File: config.mk
export PLATFORM = ihp-sg13g2
export DESIGN_NAME = mem_port_arbiter
export DESIGN_NICKNAME = d
export VERILOG_FILES = /design/src/rtl/mem_port_arbiter_pkg.sv /design/src/rtl/mem_port_arbiter_rr_arbiter2.sv /design/src/rtl/mem_port_arbiter.sv
export SDC_FILE = /design/constraint.sdc
export NUM_CORES = 1
export LEC_CHECK = 0
export BUFFER_PORTS_ARGS = -buffer_cell sg13g2_buf_2
export CORE_MARGIN = 17
export CORE_UTILIZATION = 60
export CTS_CLUSTER_DIAMETER = 80
export CTS_CLUSTER_SIZE = 7
export DETAILED_ROUTE_END_ITERATION = 6
export PLACE_DENSITY = 0.88
export SETUP_SLACK_MARGIN = 0.5
export SLEW_MARGIN = 5
export SYNTH_ARGS = -nofsm -noshare
export SYNTH_HDL_FRONTEND = slang
export SYNTH_SLANG_ARGS = --single-unit
File: constraint.sdc
create_clock -name clock -period 4.49 [get_ports clock]
set_clock_uncertainty 0.1 [all_clocks]
set_input_delay 1.347 -clock clock [delete_from_list [all_inputs] [get_ports clock]]
set_output_delay 1.347 -clock clock [all_outputs]
set_load 0.01 [all_outputs]
File: src/rtl/mem_port_arbiter_pkg.sv
// Shared definitions for the two-port RAM arbiter: FSM encoding, port
// indices and the byte-mask to bit-mask expansion helper.
package mem_port_arbiter_pkg;

    typedef enum logic [0:0] {
        IDLE   = 1'b0,
        RMW_WR = 1'b1
    } state_e;

    localparam int P_FETCH = 0;
    localparam int P_LSU   = 1;

    // Widest word the mask helper supports, in bytes; callers zero-extend.
    localparam int MAX_BYTES = 128;

    // Replicate each byte-enable bit across its 8-bit lane.
    function automatic logic [MAX_BYTES*8-1:0] expand_mask(input logic [MAX_BYTES-1:0] m);
        logic [MAX_BYTES*8-1:0] r;
        r = '0;
        for (int k = 0; k < MAX_BYTES; k++) begin
            r[8*k +: 8] = {8{m[k]}};
        end
        return r;
    endfunction

endpackage

File: src/rtl/mem_port_arbiter_rr_arbiter2.sv
// Two-way round-robin arbiter. A lone requester always wins; on a conflict
// the port named by rr_ptr wins. After every accept the pointer moves to the
// port that lost, so the loser of this cycle has priority next time.
module rr_arbiter2 (
    input  logic       clock,
    input  logic       reset,
    input  logic [1:0] req,
    input  logic       accept,
    output logic [1:0] grant
);

    logic rr_ptr_q;
    logic rr_ptr_d;

    // One-hot grant from the request vector and the priority pointer.
    always_comb begin
        grant = 2'b00;
        if (req == 2'b11) begin
            grant = rr_ptr_q ? 2'b10 : 2'b01;
        end else begin
            grant = req;
        end
    end

    // Pointer moves to the non-granted port only when a request is taken.
    always_comb begin
        rr_ptr_d = rr_ptr_q;
        if (accept) begin
            rr_ptr_d = grant[0];
        end
    end

    // Pointer register; port 0 has priority out of reset.
    always_ff @(posedge clock) begin
        if (reset) begin
            rr_ptr_q <= 1'b0;
        end else begin
            rr_ptr_q <= rr_ptr_d;
        end
    end

endmodule

File: src/rtl/mem_port_arbiter.sv
// Shares one combinational-read single-port RAM between the fetch port (p0)
// and the load/store port (p1). Reads, full writes and null writes take one
// cycle; partial-mask writes read the word in the accept cycle and write the
// merged word in a following RMW_WR cycle during which both ports stall.
//
// Handshake: a request transfers in the cycle where pN_req_valid and
// pN_req_ready are both high; ready never depends on the response side.
// pN_rsp_valid is a single-cycle pulse with no back-pressure.
module mem_port_arbiter
    import mem_port_arbiter_pkg::*;
#(
    parameter int WIDTH = 32,
    parameter int DEPTH = 1024,
    localparam int AW   = $clog2(DEPTH),
    localparam int NB   = WIDTH / 8
) (
    input  logic             clock,
    input  logic             reset,
    input  logic             p0_req_valid,
    output logic             p0_req_ready,
    input  logic [AW-1:0]    p0_addr,
    input  logic             p0_we,
    input  logic [NB-1:0]    p0_wmask,
    input  logic [WIDTH-1:0] p0_wdata,
    output logic             p0_rsp_valid,
    output logic [WIDTH-1:0] p0_rsp_data,
    input  logic             p1_req_valid,
    output logic             p1_req_ready,
    input  logic [AW-1:0]    p1_addr,
    input  logic             p1_we,
    input  logic [NB-1:0]    p1_wmask,
    input  logic [WIDTH-1:0] p1_wdata,
    output logic             p1_rsp_valid,
    output logic [WIDTH-1:0] p1_rsp_data,
    output logic             ram_we,
    output logic [AW-1:0]    ram_addr,
    output logic [WIDTH-1:0] ram_wdata,
    input  logic [WIDTH-1:0] ram_rdata,
    output state_e           dbg_state
);

    state_e            state_q, state_d;
    logic [AW-1:0]     addr_q, addr_d;
    logic              owner_q, owner_d;
    logic [WIDTH-1:0]  merged_q, merged_d;
    logic [AW-1:0]     last_addr_q, last_addr_d;
    logic [1:0]        rsp_valid_q, rsp_valid_d;
    logic [WIDTH-1:0]  rsp_data0_q, rsp_data0_d;
    logic [WIDTH-1:0]  rsp_data1_q, rsp_data1_d;

    logic [1:0]        req;
    logic [1:0]        grant;
    logic              accept;
    logic              can_accept;

    logic [AW-1:0]     sel_addr;
    logic              sel_we;
    logic [NB-1:0]     sel_mask;
    logic [WIDTH-1:0]  sel_wdata;
    logic              sel_full;
    logic              sel_partial;

    logic [MAX_BYTES-1:0]   mask_ext;
    logic [MAX_BYTES*8-1:0] mask_bits_all;
    logic [WIDTH-1:0]       bit_mask;
    logic                   unused_mask_hi;

    assign req        = {p1_req_valid, p0_req_valid};
    assign can_accept = (state_q == IDLE) && !reset;
    assign accept     = can_accept && (grant != 2'b00);

    assign p0_req_ready = can_accept && grant[P_FETCH];
    assign p1_req_ready = can_accept && grant[P_LSU];

    rr_arbiter2 u_rr (
        .clock  (clock),
        .reset  (reset),
        .req    (req),
        .accept (accept),
        .grant  (grant)
    );

    // Fields of whichever request is granted this cycle.
    always_comb begin
        sel_addr  = grant[P_LSU] ? p1_addr  : p0_addr;
        sel_we    = grant[P_LSU] ? p1_we    : p0_we;
        sel_mask  = grant[P_LSU] ? p1_wmask : p0_wmask;
        sel_wdata = grant[P_LSU] ? p1_wdata : p0_wdata;
    end

    // Byte-lane mask expanded to a per-bit mask for the merge.
    always_comb begin
        mask_ext           = '0;
        mask_ext[NB-1:0]   = sel_mask;
        mask_bits_all      = expand_mask(mask_ext);
        bit_mask           = mask_bits_all[WIDTH-1:0];
        unused_mask_hi     = ^mask_bits_all;
        sel_full           = (sel_mask == {NB{1'b1}});
        sel_partial        = (sel_mask != '0) && !sel_full;
    end

    // RAM drive: direct write for full masks, merged word in RMW_WR; the
    // address holds its previous value when nothing is happening.
    always_comb begin
        ram_we    = 1'b0;
        ram_addr  = last_addr_q;
        ram_wdata = merged_q;
        if (state_q == RMW_WR) begin
            ram_we    = !reset;
            ram_addr  = addr_q;
            ram_wdata = merged_q;
        end else if (accept) begin
            ram_we    = sel_we && sel_full;
            ram_addr  = sel_addr;
            ram_wdata = sel_wdata;
        end
    end

    // Next-state, RMW capture and response generation.
    always_comb begin
        state_d     = state_q;
        addr_d      = addr_q;
        owner_d     = owner_q;
        merged_d    = merged_q;
        last_addr_d = ram_addr;
        rsp_valid_d = 2'b00;
        rsp_data0_d = rsp_data0_q;
        rsp_data1_d = rsp_data1_q;
        case (state_q)
            IDLE: begin
                if (accept) begin
                    if (sel_we && sel_partial) begin
                        state_d  = RMW_WR;
                        addr_d   = sel_addr;
                        owner_d  = grant[P_LSU];
                        merged_d = (ram_rdata & ~bit_mask) | (sel_wdata & bit_mask);
                    end else if (grant[P_LSU]) begin
                        rsp_valid_d[P_LSU] = 1'b1;
                        rsp_data1_d        = (sel_we && sel_full) ? sel_wdata : ram_rdata;
                    end else begin
                        rsp_valid_d[P_FETCH] = 1'b1;
                        rsp_data0_d          = (sel_we && sel_full) ? sel_wdata : ram_rdata;
                    end
                end
            end
            RMW_WR: begin
                state_d = IDLE;
                if (owner_q) begin
                    rsp_valid_d[P_LSU] = 1'b1;
                    rsp_data1_d        = merged_q;
                end else begin
                    rsp_valid_d[P_FETCH] = 1'b1;
                    rsp_data0_d          = merged_q;
                end
            end
            default: state_d = IDLE;
        endcase
    end

    // State and registered outputs; reset drops any pending RMW write.
    always_ff @(posedge clock) begin
        if (reset) begin
            state_q     <= IDLE;
            addr_q      <= '0;
            owner_q     <= 1'b0;
            merged_q    <= '0;
            last_addr_q <= '0;
            rsp_valid_q <= 2'b00;
            rsp_data0_q <= '0;
            rsp_data1_q <= '0;
        end else begin
            state_q     <= state_d;
            addr_q      <= addr_d;
            owner_q     <= owner_d;
            merged_q    <= merged_d;
            last_addr_q <= last_addr_d;
            rsp_valid_q <= rsp_valid_d;
            rsp_data0_q <= rsp_data0_d;
            rsp_data1_q <= rsp_data1_d;
        end
    end

    assign p0_rsp_valid = rsp_valid_q[P_FETCH];
    assign p1_rsp_valid = rsp_valid_q[P_LSU];
    assign p0_rsp_data  = rsp_data0_q;
    assign p1_rsp_data  = rsp_data1_q;
    assign dbg_state    = state_q;

endmodule

==> run summary <==
status = complete, but fails checks
failing checks = max-fanout violations
WS Path Type = in -> out
drc violations = 0
Slew @ Worst Pin = 0.553 ns
Storage cell area = 5930 um^2
max-fanout violation count = 1
die height = 197 um
Tapcells = 0
worst endpoint required time = 3.04 ns
WHS = 0.191 ns
Max Cap Viol = 0
PD cells = 178 nW/um^2
Final setup viols = 0
H-Tree Depth = 5
core area = 25800 um^2
Routed Antenna Nets = 0
vias in the first global route = 10.3k
Placer Congestion = 0.580
min-delay worst type = reg -> reg
share of post-route cells with drive strength above 1 = 20.4%
Lkg Pwr = 470 nW
Die ar. = 38900 um^2
post-synthesis cell count = 1106
top-level I/O count = 242
row count = 42
Max IR drop VDD = 2.95 mV
Post-CTS Hold Buffers = 0
Via density = 6.77
Final Hold Vio Count = 0
CTS tree = done
Port-buffer cells = 241
gr usage total = 15.8%
Max-slew headroom = 78.0%
post-DP HPWL = 36300 um
first-pass GRT wire length = 71500 um
largest net degree at the start of global routing = 17
prevailing post-synth register cell = dfrbpq_1
Worst setup EP type = primary output
CTS Buf Count = 49
Yosys cell types = 31
DR iter-0 viols = 1116
Final Cycle Share = 87.4%
DP Area = 19000 um^2
max-slew violation count = 0
FMAX = 255 MHz
RSZ-0062 raised after global routing = false
multi-input gate area in the final layout = 8570 um^2
Synth warnings = 1
CP Max Fanout = 7
number of synthesized register bits = 121
initial antenna violation count = 0
sequential area share after synthesis = 37.1%
Mapped Area = 16000 um^2
clock slew at reported path FFs = 0.02 ns
cell area after layout = 20600 um^2
Final #Nets = 1681
ANT cells = 0
Die Width = 197 um
clock sinks = 121
Setup crit start kind = input port
final worst path period need = 3.92 ns
setup TNS = 0 ns
grt total ovfl = 0
WL/cell = 30.2 um
Avg Cell Area, Syn = 14.5 um^2
crit path DAT = 2.48 ns
First-pass DRT Iterations = 5
Clock Tree Root = buf_8
filler instances = 1100
Area growth syn-to-layout = 28.8%
Max clock buf depth = 3
Detailed Route WL = 46900 um
Skew-Pair Late Insertion Delay = 0.37 ns
DR vias = 10.5k
Starting Density = 61.9%
[routing by layer]
metal,track usage (%),up-vias,routed length (um)
Metal1,-,4968,-
Metal2,39.1,4784,21700
Metal3,23.9,752,20100
Metal4,1.81,30,4910
Metal5,0.0806,-,226
[layout by cell type, fill, tap and decap left out, drive strengths merged, types with 13 or more instances in the layout]
master / instances
buf: 457
dfrbpq: 121
tiehi: 121
o21ai: 112
a21oi: 92
nor3: 76
nand3: 67
a221oi: 65
nand2: 59
inv: 49
and4: 43
nor2: 40
and3: 38
nor4: 34
mux2: 33
a22oi: 33
or3: 32
a21o: 32
or2: 32
nand2b: 13
[final timing paths]
kind | from | endpoint | slack [ns] | cells past startpoint
setup / recovery | reset | ram_wdata[7] | 0.57 | 9
hold / removal | addr_q[1] | addr_q[1] | 0.19 | 2
setup reg to reg | u_rr.rr_ptr_q | p1_rsp_data[19] | 2.01 | 11
hold reg to reg | addr_q[1] | addr_q[1] | 0.19 | 2
[timing repair]
action / in CTS / in global routing
setup buffers: 3 / 2
endpoints found under the setup margin: 19 / 35
pin swaps: 1 / 0
resized for setup: 5 / 11
[critical path, stage by stage]
cell	delay, ns
buf_2	0.08
nor2_1	0.15
nor2b_2	0.20
buf_8	0.11
buf_1	0.15
buf_1	0.15
nand2_1	0.07
o21ai_1	0.08
buf_2	0.13
[synthesized netlist by cell type, types with 32 or more instances]
master    count  area share [%]
a22oi_1      33             2.2
buf_1        67             3.0
or3_1        32             2.5
o21ai_1     112             6.4
inv_1        42             1.4
mux2_1       33             3.7
nor2_1       38             1.7
a21oi_1      91             5.2
a21o_1       32             2.5
nand3_1      67             3.8
or2_1        32             1.8
dfrbpq_1    121              37
nand2_1      59             2.7
and4_1       43             3.9
and3_1       36             2.9
nor3_1       76             4.3
nor4_1       33             2.2
a221oi_1     65             5.9
buf_2        48             2.7
[state kept, by name (all words and copies together) (netlist names)]
| name | count |
|---|---|
| merged_q | 32 |
| u_rr.rr_ptr_q | 1 |
| p0_rsp_data | 32 |
| p1_rsp_data | 32 |
| dbg_state | 1 |
| last_addr_q | 10 |
| owner_q | 1 |
| addr_q | 10 |
| rsp_valid_q | 2 |
[power by group]
part | total, mW | switching [mW] | internal (mW)
clock | 1.50 | 0.439 | 1.06
combinational | 0.555 | 0.326 | 0.229
sequential | 1.61 | 0.0334 | 1.57
total | 3.66 | 0.798 | 2.86
[kinds of logic (layout without fill, tap and decap cells)]
family          after synthesis  in the layout  synth area share (%)
compound gates              334            334                  22.3
buf+inv                     176            506                  9.37
flops                       121            121                  37.1
mux                          33             33                  3.74
other cells                   1            121                0.0454
simple gates                441            441                  27.5
[per-stage QoR]
| stage | util [%] | worst slack, ns | power, mW | std cells |
|---|---|---|---|---|
| finish | 79.7 | 0.568 | 3.66 | 1556 |
| global route | 79.7 | 0.483 | 3.77 | 1556 |
| CTS | 79.6 | 0.466 | 3.64 | 1554 |
| detailed placement | 73.5 | 0.358 | 2.15 | 1495 |
| global placement | 73.5 | 0.490 | 2.13 | 1494 |
| floorplan | - | 0.902 | 1.94 | 1226 |
[cell type report]
| class | count | area share (%) |
|---|---|---|
| Clock inverter | 7 | 0.185 |
| Timing Repair Buffer | 408 | 16.8 |
| Clock buffer | 49 | 7.30 |
| Inverter | 42 | 1.12 |
| Tie cell | 121 | 4.26 |
| Sequential cell | 121 | 28.8 |
| Multi-Input combinational cell | 808 | 41.6 |
(Power assumes the default switching activity.)
